===== config.mk =====
export PLATFORM = asap7
export DESIGN_NAME = fifo_rd_queue
export DESIGN_NICKNAME = d
export VERILOG_FILES = /design/src/rtl/fifo_rd_queue.sv
export SDC_FILE = /design/constraint.sdc
export NUM_CORES = 1
export LEC_CHECK = 0
export ABC_AREA = 1
export BUFFER_PORTS_ARGS = -buffer_cell BUFx2_ASAP7_75t_R
export CAP_MARGIN = 20
export CORE_MARGIN = 0.75
export CORE_UTILIZATION = 30
export CORNER = BC
export CTS_CLUSTER_SIZE = 16
export DETAILED_ROUTE_END_ITERATION = 8
export PLACE_DENSITY = 0.58
export SLEW_MARGIN = 20
export SYNTH_ARGS = -nofsm -noshare
export SYNTH_HDL_FRONTEND = slang
export SYNTH_SLANG_ARGS = --single-unit
export TNS_END_PERCENT = 100

===== constraint.sdc =====
# times in ps, capacitances in fF
create_clock -name clk -period 400 [get_ports clk]
set_input_delay 20 -clock clk [delete_from_list [all_inputs] [get_ports clk]]
set_output_delay 20 -clock clk [all_outputs]
set_load 2 [all_outputs]

===== src/rtl/fifo_rd_queue.sv =====
// Consumer-side fetch queue: first-word-fall-through FIFO with ready/valid handshakes
// and a synchronous flush for branch/exception redirect.
module fifo_rd_queue #(
    parameter int DATA_SIZE = 32,
    parameter int DEPTH     = 4
) (
    input  logic                       clk,
    input  logic                       rst_n,
    input  logic                       flush,
    input  logic [DATA_SIZE-1:0]       data_i,
    input  logic                       valide,
    output logic                       ready_o,
    output logic [DATA_SIZE-1:0]       data_o,
    output logic                       valid_o,
    input  logic                       ok,
    output logic [$clog2(DEPTH):0]     count_o
);

    localparam int AW = $clog2(DEPTH);
    localparam int CW = AW + 1;

    logic [DATA_SIZE-1:0] mem [DEPTH];
    logic [AW-1:0]        wr_ptr;
    logic [AW-1:0]        rd_ptr;
    logic [CW-1:0]        count;
    logic                 push;
    logic                 pop;

    always_comb begin
        ready_o = (count != CW'(DEPTH));
        valid_o = (count != '0);
        push    = valide && ready_o;
        pop     = valid_o && ok;
        data_o  = valid_o ? mem[rd_ptr] : '0;
        count_o = count;
    end

    // Full/empty come from count alone, so the pointers may wrap freely.
    always_ff @(posedge clk or negedge rst_n) begin
        if (!rst_n) begin
            wr_ptr <= '0;
            rd_ptr <= '0;
            count  <= '0;
        end else if (flush) begin
            wr_ptr <= '0;
            rd_ptr <= '0;
            count  <= '0;
        end else begin
            if (push)
                wr_ptr <= wr_ptr + AW'(1);
            if (pop)
                rd_ptr <= rd_ptr + AW'(1);
            if (push && !pop)
                count <= count + CW'(1);
            else if (pop && !push)
                count <= count - CW'(1);
        end
    end

    always_ff @(posedge clk) begin
        if (push && !flush)
            mem[wr_ptr] <= data_i;
    end

endmodule

===== asap7_excerpts/config.mk =====
# Some lines of asap7/config.mk
# The design's config.mk overrides what is set with ?=.
export DONT_USE_CELLS          = *x1p*_ASAP7* *xp*_ASAP7*
export DONT_USE_CELLS          += SDF* ICG*
export IO_PLACER_H             ?= M4
export IO_PLACER_V             ?= M5
export MIN_ROUTING_LAYER       ?= M2
export MIN_CLK_ROUTING_LAYER   ?= M4
export MAX_ROUTING_LAYER       ?= M7

===== asap7_excerpts/tech.lef =====
# Some lines of asap7/lef/asap7_tech_1x_201209.lef
LAYER M2
  TYPE ROUTING ;
  DIRECTION HORIZONTAL ;
  WIDTH 0.018 ;
  PITCH 0.045 0.036 ;
END M2
LAYER M3
  TYPE ROUTING ;
  DIRECTION VERTICAL ;
  PITCH 0.036 ;
  WIDTH 0.018 ;
END M3
LAYER M4
  TYPE ROUTING ;
  DIRECTION HORIZONTAL ;
  PITCH 0.048 ;
  WIDTH 0.024 ;
END M4
LAYER M5
  TYPE ROUTING ;
  DIRECTION VERTICAL ;
  PITCH 0.048 ;
  WIDTH 0.024 ;
END M5
LAYER M6
  TYPE ROUTING ;
  DIRECTION HORIZONTAL ;
  PITCH 0.064 ;
  WIDTH 0.032 ;
END M6
LAYER M7
  TYPE ROUTING ;
  DIRECTION VERTICAL ;
  PITCH 0.064 ;
  WIDTH 0.032 ;
  TYPE ROUTING ;
  DIRECTION VERTICAL ;
END M7
# Some lines of asap7/lef/asap7sc7p5t_28_R_1x_220121a.lef
SITE asap7sc7p5t
  CLASS CORE ;
  SIZE 0.054 BY 0.270 ;
END asap7sc7p5t

===== asap7_excerpts/setRC.tcl =====
# Some lines of asap7/setRC.tcl
# kohm/um and fF/um, for estimates until the routed wires are extracted.
set_layer_rc -layer M2 -resistance 4.62311E-02 -capacitance 1.84542E-01
set_layer_rc -layer M3 -resistance 3.63251E-02 -capacitance 1.53955E-01
set_layer_rc -layer M4 -resistance 2.03083E-02 -capacitance 1.89434E-01
set_layer_rc -layer M5 -resistance 1.93005E-02 -capacitance 1.71593E-01
set_layer_rc -layer M6 -resistance 1.18619E-02 -capacitance 1.76146E-01
set_layer_rc -layer M7 -resistance 1.25311E-02 -capacitance 1.47030E-01
set_wire_rc -signal -resistance 3.23151E-02 -capacitance 1.73323E-01
set_wire_rc -clock -resistance 5.13971E-02 -capacitance 1.44549E-01

===== asap7_excerpts/cells.lib =====
/* Parts of the Liberty data used for synthesis and timing (excerpt, values as in the source).
   Cells: for some kinds of gate, the type with the most total area after synthesis (run 1). Some
   cells of the worst setup path after synthesis (run 1) are included. Some of that path's arcs have
   their delay table, with only the index points near the path's slews and loads. Where several
   tables fit an arc's edges, the slowest sets its delay; tables that set no delay on this path are
   left out. The other tables are samples, cut to their first index points. Units and nominal
   conditions, the same in each file, are given once. Everything else is left out. */
/* asap7/lib/NLDM/asap7sc7p5t_AO_RVT_FF_nldm_211120.lib.gz */
library (asap7sc7p5t_AO_RVT_FF_nldm_211120) {
  delay_model : table_lookup;
  capacitive_load_unit (1,ff);
  leakage_power_unit : "1pW";
  time_unit : "1ps";
  voltage_unit : "1V";
  nom_temperature : 0;
  nom_voltage : 0.77;
  operating_conditions (PVT_0P77V_0C) {
    process : 1;
    temperature : 0;
    voltage : 0.77;
  }
  cell (AO21x1_ASAP7_75t_R) {
    area : 0.08748;
    leakage_power () {
      value : 82.0151;
    }
    pin (Y) {
      direction : output;
      function : "(A1 * A2) + (B)";
    }
    pin (A1) {
      direction : input;
      capacitance : 0.620008;
    }
    pin (A2) {
      direction : input;
      capacitance : 0.634173;
    }
    pin (B) {
      direction : input;
      capacitance : 0.634463;
    }
  }
}
/* asap7/lib/NLDM/asap7sc7p5t_INVBUF_RVT_FF_nldm_220122.lib.gz */
library (asap7sc7p5t_INVBUF_RVT_FF_nldm_211120) {
  lu_table_template (delay_template_7x7_x1) {
    variable_1 : input_net_transition;
    variable_2 : total_output_net_capacitance;
  }
  cell (BUFx3_ASAP7_75t_R) {
    area : 0.08748;
    pin (Y) {
      direction : output;
      function : "A";
      timing () {
        related_pin : "A";
        timing_sense : positive_unate;
        timing_type : combinational;
        cell_rise (delay_template_7x7_x1) {
          index_1 ("10, 20, 40");
          index_2 ("2.88, 5.76, 11.52");
          values ( \
            "14.7776, 17.6644, 22.9715", \
            "17.495, 20.3944, 25.6585", \
            "21.1285, 24.0605, 29.4169" \
          );
        }
      }
    }
    pin (A) {
      direction : input;
      capacitance : 0.693513;
    }
  }
}
/* asap7/lib/NLDM/asap7sc7p5t_OA_RVT_FF_nldm_211120.lib.gz */
library (asap7sc7p5t_OA_RVT_FF_nldm_211120) {
  lu_table_template (delay_template_7x7_x1) {
    variable_1 : input_net_transition;
    variable_2 : total_output_net_capacitance;
  }
  power_lut_template (power_template_7x7_x1) {
    variable_1 : input_transition_time;
    variable_2 : total_output_net_capacitance;
  }
  cell (OAI21x1_ASAP7_75t_R) {
    area : 0.11664;
    leakage_power () {
      value : 91.5746;
    }
    pin (Y) {
      direction : output;
      function : "(!A1 * !A2) + (!B)";
      timing () {
        related_pin : "B";
        timing_sense : negative_unate;
        timing_type : combinational;
        when : "(!A1 * A2)";
        cell_rise (delay_template_7x7_x1) {
          index_1 ("5, 10, 20, 40");
          index_2 ("0.72, 1.44, 2.88");
          values ( \
            "4.5153, 5.54415, 7.57303", \
            "5.77036, 7.0775, 9.24196", \
            "7.50921, 9.28714, 12.1151", \
            "9.86958, 12.2873, 16.1448" \
          );
        }
      }
      internal_power () {
        related_pin : "B";
        when : "(!A1 * A2)";
        rise_power (power_template_7x7_x1) {
          index_1 ("5, 10, 20");
          index_2 ("0.72, 1.44, 2.88");
          values ( \
            "0.448331, 0.457, 0.469057", \
            "0.437945, 0.443176, 0.454229", \
            "0.438069, 0.442039, 0.446175" \
          );
        }
      }
    }
    pin (A1) {
      direction : input;
      capacitance : 1.23921;
    }
    pin (A2) {
      direction : input;
      capacitance : 1.07892;
    }
    pin (B) {
      direction : input;
      capacitance : 1.37889;
    }
  }
}
/* asap7/lib/NLDM/asap7sc7p5t_SIMPLE_RVT_FF_nldm_211120.lib.gz */
library (asap7sc7p5t_SIMPLE_RVT_FF_nldm_250407) {
  lu_table_template (delay_template_7x7) {
    variable_1 : input_net_transition;
    variable_2 : total_output_net_capacitance;
  }
  cell (AND3x1_ASAP7_75t_R) {
    area : 0.08748;
    pin (Y) {
      direction : output;
      function : "(A * B * C)";
      timing () {
        related_pin : "A";
        timing_sense : positive_unate;
        timing_type : combinational;
        cell_rise (delay_template_7x7) {
          index_1 ("5, 10, 20");
          index_2 ("0.72, 1.44");
          values ( \
            "16.0344, 18.6404", \
            "17.3127, 19.9042", \
            "19.8466, 22.4517" \
          );
        }
      }
    }
    pin (A) {
      direction : input;
      capacitance : 0.653322;
    }
    pin (B) {
      direction : input;
      capacitance : 0.612447;
    }
    pin (C) {
      direction : input;
      capacitance : 0.645417;
    }
  }
  cell (NAND2x1_ASAP7_75t_R) {
    area : 0.08748;
    cell_leakage_power : 73.0228;
    leakage_power () {
      value : 73.0228;
    }
    pin (Y) {
      direction : output;
      function : "(!A) + (!B)";
      timing () {
        related_pin : "B";
        timing_sense : negative_unate;
        timing_type : combinational;
        cell_fall (delay_template_7x7) {
          index_1 ("20, 40");
          index_2 ("0.72, 1.44");
          values ( \
            "7.52647, 9.95867", \
            "9.01385, 12.2779" \
          );
        }
      }
    }
    pin (A) {
      direction : input;
      capacitance : 1.07898;
    }
    pin (B) {
      direction : input;
      capacitance : 1.08055;
    }
  }
  cell (NOR2x2_ASAP7_75t_R) {
    area : 0.1458;
    pin (Y) {
      direction : output;
      function : "(!A * !B)";
      timing () {
        related_pin : "B";
        timing_sense : negative_unate;
        timing_type : combinational;
        cell_rise (delay_template_7x7) {
          index_1 ("10, 20, 40");
          index_2 ("2.88, 5.76");
          values ( \
            "9.57951, 13.4041", \
            "12.0381, 16.54", \
            "15.2468, 21.14" \
          );
        }
      }
    }
    pin (A) {
      direction : input;
      capacitance : 2.10831;
    }
    pin (B) {
      direction : input;
      capacitance : 2.22658;
    }
  }
}
/* asap7/lib/NLDM/asap7sc7p5t_SEQ_RVT_FF_nldm_220123.lib */
library (asap7sc7p5t_SEQ_RVT_FF_nldm_220123) {
  lu_table_template (delay_template_7x7) {
    variable_1 : input_net_transition;
    variable_2 : total_output_net_capacitance;
  }
  power_lut_template (passive_power_template_7x1) {
    variable_1 : input_transition_time;
  }
  cell (DFFASRHQNx1_ASAP7_75t_R) {
    area : 0.37908;
    pin (QN) {
      direction : output;
      function : "IQN";
      timing () {
        related_pin : "CLK";
        timing_sense : non_unate;
        timing_type : rising_edge;
        cell_fall (delay_template_7x7) {
          index_1 ("5, 10");
          index_2 ("1.44, 2.88, 5.76");
          values ( \
            "40.4407, 46.7566, 56.3899", \
            "41.9779, 48.2945, 57.9249" \
          );
        }
      }
    }
    pin (CLK) {
      direction : input;
      capacitance : 0.503152;
    }
    pin (D) {
      direction : input;
      capacitance : 0.623429;
    }
    pin (RESETN) {
      direction : input;
      capacitance : 0.802909;
    }
    pin (SETN) {
      direction : input;
      capacitance : 1.16446;
    }
    ff (IQN,IQNN) {
      clear : "!SETN";
      clocked_on : "CLK";
      next_state : "!D";
      preset : "!RESETN";
    }
  }
  cell (DFFHQNx1_ASAP7_75t_R) {
    area : 0.2916;
    leakage_power () {
      value : 150.698;
    }
    pin (QN) {
      direction : output;
      function : "IQN";
    }
    pin (CLK) {
      direction : input;
      capacitance : 0.52201;
      internal_power () {
        when : "(!D * !QN)";
        fall_power (passive_power_template_7x1) {
          index_1 ("5, 10, 20");
          values ( \
            "0.729938, 0.724046, 0.718802" \
          );
        }
      }
    }
    pin (D) {
      direction : input;
      capacitance : 0.62135;
    }
    ff (IQN,IQNN) {
      clocked_on : "CLK";
      next_state : "!D";
    }
  }
}

# Cells and area after synthesis (run 1), for the excerpt's cell types

Cells by type:

| library cell     | number | total area (sq um) |
|---|---|---|
| DFFHQNx1         | 128    | 37.325 |
| OAI21x1          | 102    | 11.897 |
| AO21x1           | 129    | 11.285 |
| NAND2x1          | 102    | 8.923 |
| DFFASRHQNx1      | 7      | 2.654 |
| BUFx3            | 15     | 1.312 |
| AND3x1           | 4      | 0.350 |
| NOR2x2           | 2      | 0.292 |
| other types (16) | 166    | 15.892 |
| total            | 655    | 89.929 |

# Cell delays on the worst setup path before layout (run 1)

Ideal clock, no wire load.

Path type: register to register
Launch clock arrival: 0.0 ps

Arcs:

| library cell | timing arc | edge in and out | input slew (ps) | load (fF) | arc delay (ps) |
|---|---|---|---|---|---|
| DFFASRHQNx1  | CLK -> QN  | rise -> fall    | 0.0             | 5.37      | 53.5 |
| NAND2x2      | A -> Y     | fall -> rise    | 38.6            | 3.26      | 19.9 |
| OAI21x1      | A2 -> Y    | rise -> fall    | 22.1            | 5.42      | 19.0 |
| NOR2x2       | B -> Y     | fall -> rise    | 30.1            | 3.50      | 14.8 |
| AND3x1       | A -> Y     | rise -> rise    | 19.3            | 1.27      | 21.6 |
| BUFx3        | A -> Y     | rise -> rise    | 12.7            | 8.32      | 20.7 |
| BUFx3        | A -> Y     | rise -> rise    | 19.7            | 10.79     | 24.9 |
| NAND2x1      | B -> Y     | rise -> fall    | 24.7            | 1.38      | 10.3 |
| OAI21x1      | B -> Y     | fall -> rise    | 13.4            | 0.62      | 6.2 |

Arrival time: 190.9 ps
Data required time: 385.5 ps
Slack: 194.5 ps

==> results of run 1 <==
[state kept, by name, indices dropped and copies added (netlist names)]
| register | count |
|---|---|
| wr_ptr | 2 |
| mem | 128 |
| rd_ptr | 2 |
| count_o | 3 |
[Yosys cell counts]
master	number	area, um^2
OA211x2	1	0.117
OR4x1	1	0.102
BUFx2	34	2.48
OA21x2	1	0.102
INVx1	11	0.481
TIEHIx1	1	0.0437
NOR2x1	37	3.24
NOR2x2	2	0.292
BUFx6f	2	0.292
INVx2	1	0.0583
AO21x1	129	11.3
NAND2x2	2	0.292
BUFx3	15	1.31
DFFHQNx1	128	37.3
OR3x1	1	0.0875
NAND2x1	102	8.92
DFFASRHQNx1	7	2.65
NAND3x1	1	0.160
OR2x2	2	0.175
AOI21x1	68	7.93
AND3x1	4	0.350
OAI21x1	102	11.9
AND2x2	2	0.175
XNOR2x2	1	0.160
[repair_timing]
action / in CTS / in global routing
endpoints found under the hold margin: 141 / 1
endpoints found under the setup margin: 0 / 0
hold buffers: 93 / 1
[logic make-up (layout without fill, tap and decap cells)]
| logic type | count (synthesis) | after routing | share of synthesized area |
|---|---|---|---|
| XOR/XNOR | 1 | 1 | 0.00178 |
| other | 1 | 7 | 0.000486 |
| AO/OA/AOI/OAI | 301 | 301 | 0.348 |
| buffers and inverters | 63 | 219 | 0.0514 |
| flip-flops | 135 | 135 | 0.445 |
| AND/OR/NAND/NOR | 154 | 154 | 0.153 |
[worst min-delay path: stages]
cell and delay, ps:
BUFx2 10, BUFx2 12, BUFx2 16, NOR2x1 9, AOI21x1 6
[per-layer routing]
metal | global-route usage | routed length (um)
M3 | 0.123 | 849
M4 | 0.0185 | 92
M6 | 0 | 0
M7 | 0 | 0
M2 | 0.151 | 792
M5 | 0.0180 | 47
[power groups by stage]
stage          clock network (mW)  registers (mW)  logic [mW]
2_1_floorplan                   0            1.06       0.595
3_3_place_gp                    0            1.08       0.753
3_5_place_dp                    0            1.08       0.759
4_1_cts                     0.625            1.06       0.779
5_1_grt                     0.640            1.08       0.817
6_report                    0.617            1.06       0.768
[worst max path at each step]
stage,from,to,slack (ps),cells past startpoint
after floorplan,count_o[1]$_DFFE_PN0P_,mem[1][13]$_DFFE_PP_,195,8
after CTS,rd_ptr[1]$_DFFE_PN0P_,data_o[1],55,6
after global routing,rd_ptr[1]$_DFFE_PN0P_,data_o[6],36,6
final,rd_ptr[1]$_DFFE_PN0P_,data_o[11],58,6
after detailed placement,rd_ptr[1]$_DFFE_PN0P_,data_o[1],121,6
after global placement,rd_ptr[1]$_DFFE_PN0P_,data_o[11],125,6
[metrics by stage]
| stage | setup WS, ps | utilization | instances |
|---|---|---|---|
| global route | 36.3 | 0.371 | 943 |
| finish | 58.5 | 0.371 | 943 |
| CTS | 54.5 | 0.371 | 942 |
| detailed placement | 121 | 0.327 | 818 |
| floorplan | 195 | - | 661 |
| global placement | 125 | 0.327 | 818 |
[cell usage in the layout (no fill, tap or decap), types with 3 or more instances in the layout]
cell type / netlist / layout
BUFx2: 34 / 169
AO21x1: 129 / 129
DFFHQNx1: 128 / 128
NAND2x1: 102 / 102
OAI21x1: 102 / 102
AOI21x1: 68 / 68
NOR2x1: 37 / 36
BUFx10: 0 / 16
INVx1: 11 / 10
DFFASRHQNx1: 7 / 7
TIEHIx1: 1 / 7
BUFx3: 15 / 5
BUFx6f: 2 / 4
NOR2x2: 2 / 3
AND3x1: 4 / 3
BUFx24: 0 / 3
[area by class of cell]
type / count / share of cell area
clock inverters: 5 / 0.00468
tie cells: 7 / 0.00281
inverters: 12 / 0.00508
well taps: 126 / 0.0337
multi-input cells: 456 / 0.416
flip-flops and latches: 135 / 0.366
repair buffers: 176 / 0.121
clock buffers: 26 / 0.0506
==> flow_summary.json, run 1 <==
{
  "fmax_ghz": 2.93,
  "peakVddDrop_mv": 4.73,
  "dr.pass1.iters": 4,
  "clock_tree.root_cell": "BUFx4",
  "avgSynthCellArea_um2": 0.137,
  "clk_pin_slew_ps": 12,
  "start_kind": "flip-flop",
  "grt_max_degree": 66,
  "powerDensity_nw_per_um2": 22400,
  "cts_buffers": 17,
  "worstPathCellList": "BUFx3 > INVx1 > AO21x1 > AO21x1 > AOI21x1 > BUFx2",
  "critical_path_arrival_ps": 322,
  "pwr-share-seq": 0.434,
  "multi_input_area_um2": 45.4,
  "clock_path_buffers": 2,
  "cts_setup_buffers": 0,
  "swShare": 0.320,
  "skew_ps": 4.02,
  "nNetsFinal": 842,
  "hold_class": "in -> reg",
  "grt_pass1_vias": 5928,
  "cp_slowest_cell": "INVx1",
  "end_kind": "output port",
  "reg2reg_from": "count_o[1]$_DFFE_PN0P_",
  "worstPathBufferInverterCount": 3,
  "worstReg2RegEnd": "mem[3][13]$_DFFE_PP_",
  "syn_to_final_growth_pct": 21.3,
  "fin_crit_sh": 0.854,
  "cts_max_level": 4,
  "cts_resized": 0,
  "drcViolationCount": 0,
  "p_int_mw": 1.66,
  "setup_violations": 0,
  "hold_ws_ps": 1.80,
  "worstSetupPathType": "reg -> out",
  "n_antenna_cell": 0,
  "drtAntennaViolNets": 0,
  "seqCellArea_um2": 40.0,
  "fin_area_um2": 109,
  "ff2ff_path_depth": 7,
  "row_count": 63,
  "drt-total-wl_um": 1780,
  "grtUsageTotal": 0.0636,
  "die_area_um2": 354,
  "maxSlewHeadroom": 0.388,
  "ioPinCount": 74,
  "cts.sinks": 135,
  "synth-seq-cells": 135,
  "crit_top_cell": "AO21x1",
  "seq_area_frac_synth": 0.445,
  "ys_types": 24,
  "cts_tree": "done",
  "cp.required_ps": 380,
  "nFillCells": 1491,
  "min_from": "data_i[19]",
  "finalHoldViolCount": 0,
  "postPlaceCellArea_um2": 96.2,
  "tightest_slew_ps": 196,
  "hold_path_end": "mem[3][19]$_DFFE_PP_",
  "num_vias": 6145,
  "hpwl_um": 1130,
  "critPathMaxStageDelay_ps": 92,
  "drv_slew": 0,
  "synthCells": 655,
  "p_clk_frac": 0.252,
  "routedWlPerCell_um": 1.89,
  "vias_per_cell": 6.52,
  "max-cap-violations": 0,
  "status": "finished, final reports clean",
  "coreArea_um2": 294,
  "ys_warn_count": 1,
  "path_delay_family": "buffers and inverters",
  "path_max_fanout": 35,
  "syn_area_um2": 89.9,
  "dieWidth_um": 18.8,
  "fin_setup_tns_ps": 0,
  "finalPower_mw": 2.45,
  "gp_congestion": 0.508,
  "overflow": 0,
  "die_h_um": 18.8,
  "port_buffers": 73,
  "r2r_slack_ps": 120,
  "leakage_nw": 63.5,
  "drt_iter0_drc": 62,
  "hold-path-cell-count": 5,
  "drive_gt1_frac": 0.273,
  "fin_crit_ps": 342,
  "grt_pass1_wl_um": 2920,
  "net-switching-power_mw": 0.783,
  "clock_latency_ps": 62,
  "initial_utilization": 0.306,
  "rsz0062_at_grt": "no",
  "p_comb_frac": 0.314
}
Power figures use the tool's default switching activity.
==> inputs of run 2 (changes only) <==
- clock period: 400 -> 390 ps (I/O delays scaled with it)
==> flow_summary.json, run 2 (synthesis results as in run 1) <==
{
  "end_kind": "output port",
  "m4_length_um": 94,
  "dieWidth_um": 18.8,
  "grt_pass1_wl_um": 2860,
  "skew_ps": 4.51,
  "worstPathCellList": "INVx2 > NOR2x1 > BUFx6f > AOI21x1 > BUFx2",
  "overflow": 0,
  "status": "finished, final reports clean",
  "worstSetupPathType": "reg -> out",
  "max-cap-violations": 0,
  "drtAntennaViolNets": 0,
  "clock_latency_ps": 63,
  "worstPathBufferInverterCount": 3,
  "clk_pin_slew_ps": 12,
  "drv_slew": 0,
  "syn_to_final_growth_pct": 23.4,
  "hpwl_um": 1110,
  "vias_per_cell": 6.39,
  "p_clk_frac": 0.260,
  "swShare": 0.316,
  "drt_iter0_drc": 78,
  "cts_tree": "done",
  "final_common_cell": "BUFx2",
  "fmax_ghz": 3.26,
  "ff2ff_path_depth": 8,
  "coreArea_um2": 294,
  "fin_util": 0.378,
  "ioPinCount": 74,
  "drive_gt1_frac": 0.293,
  "cts_max_level": 4,
  "fin_setup_tns_ps": 0,
  "cts_buffers": 17,
  "top_register": "mem",
  "grt_pass1_vias": 5927,
  "critPathMaxStageDelay_ps": 63,
  "finalPower_mw": 2.54,
  "hold_class": "in -> reg",
  "holdBufCountCts": 108,
  "min_from": "data_i[18]",
  "routedWlPerCell_um": 1.81,
  "final_cells": 966,
  "drcViolationCount": 0,
  "start_kind": "flip-flop",
  "p_comb_frac": 0.311,
  "cts_resized": 0,
  "multi_input_area_um2": 45.4,
  "nFillCells": 1476,
  "seqCellArea_um2": 40.0,
  "n_antenna_cell": 0,
  "dp_cells": 819,
  "cts.sinks": 135,
  "row_count": 63,
  "setup_violations": 0,
  "gp_congestion": 0.503,
  "dr.pass1.iters": 3,
  "leakage_nw": 64.9,
  "rsz0062_at_grt": "no",
  "path_delay_family": "buffers and inverters",
  "grtUsageTotal": 0.0624,
  "routed-wl-m3_um": 844,
  "clock_path_buffers": 2,
  "drt-total-wl_um": 1740,
  "num_vias": 6177,
  "cts_setup_buffers": 0,
  "tightest_slew_ps": 191,
  "critical_path_arrival_ps": 287,
  "path_max_fanout": 19,
  "hold-path-cell-count": 5,
  "worstReg2RegEnd": "mem[2][16]$_DFFE_PP_",
  "powerDensity_nw_per_um2": 22800,
  "port_buffers": 73,
  "clock_tree.root_cell": "BUFx4",
  "wl_m2_um": 760,
  "net-switching-power_mw": 0.800,
  "p_int_mw": 1.74,
  "largest_reg_flops": 128,
  "initial_utilization": 0.306,
  "cp_slowest_cell": "NOR2x1",
  "reg2reg_from": "count_o[0]$_DFFE_PN0P_",
  "finalHoldViolCount": 0,
  "fin_crit_sh": 0.787,
  "final_cell_mix": "BUFx2, AO21x1, DFFHQNx1",
  "maxSlewHeadroom": 0.405,
  "die_area_um2": 354,
  "fin_crit_ps": 307,
  "peakVddDrop_mv": 4.82,
  "die_h_um": 18.8,
  "r2r_slack_ps": 121,
  "hold_path_end": "mem[3][18]$_DFFE_PP_",
  "grt_max_degree": 66,
  "cp.required_ps": 371,
  "nNetsFinal": 864,
  "pwr-share-seq": 0.429
}
==> run 2: cell types whose count changed in the layout (fill, tap and decap cells not counted), sizes merged <==
cell | previous run | this run
BUF | 202 | 224
INV | 17 | 18
==> run 2: worst min-delay path, cell delays in order <==
cell     delay (ps)
BUFx2            11
BUFx2            12
BUFx2            16
NOR2x1            9
AOI21x1           6
==> run 2: area by class of cell <==
class | instances | share of cell area
Multi-Input combinational cell | 456 | 0.409
Sequential cell | 135 | 0.360
Timing Repair Buffer | 198 | 0.133
Clock buffer | 26 | 0.0527
Tap cell | 126 | 0.0331
Inverter | 12 | 0.00499
Clock inverter | 6 | 0.00420
Tie cell | 7 | 0.00276
==> run 2: worst max path at each step <==
stage	start	to	cells past startpoint
floorplan	count_o[1]$_DFFE_PN0P_	mem[1][13]$_DFFE_PP_	8
detailed placement	count_o[0]$_DFFE_PN0P_	mem[0][28]$_DFFE_PP_	8
global placement	count_o[0]$_DFFE_PN0P_	mem[0][28]$_DFFE_PP_	8
CTS	count_o[1]$_DFFE_PN0P_	data_o[15]	5
finish	count_o[2]$_DFFE_PN0P_	data_o[12]	5
global route	count_o[2]$_DFFE_PN0P_	data_o[15]	5
==> run 2: power by group through the flow <==
| stage | combinational, mW | clock [mW] | sequential, mW |
|---|---|---|---|
| floorplan | 0.610 | 0 | 1.09 |
| global placement | 0.773 | 0 | 1.11 |
| detailed placement | 0.778 | 0 | 1.11 |
| CTS | 0.800 | 0.666 | 1.09 |
| global route | 0.840 | 0.684 | 1.10 |
| finish | 0.789 | 0.658 | 1.09 |
==> run 2: per-layer routing <==
metal	GRT usage	share of wire
M4	0.0207	0.054
M3	0.121	0.48
M6	0	0
M2	0.145	0.44
M5	0.0173	0.025
M7	0	0
==> run 2: stage by stage <==
step                      setup slack, ps  instance area [um^2]  hold slack (ps)
after floorplan                       185                  90.2             2.60
after global placement                129                  96.3             24.6
after detailed placement              125                  96.3             24.6
after CTS                            76.8                   111            0.103
after global routing                 67.3                   111            0.155
final                                83.1                   111            0.930
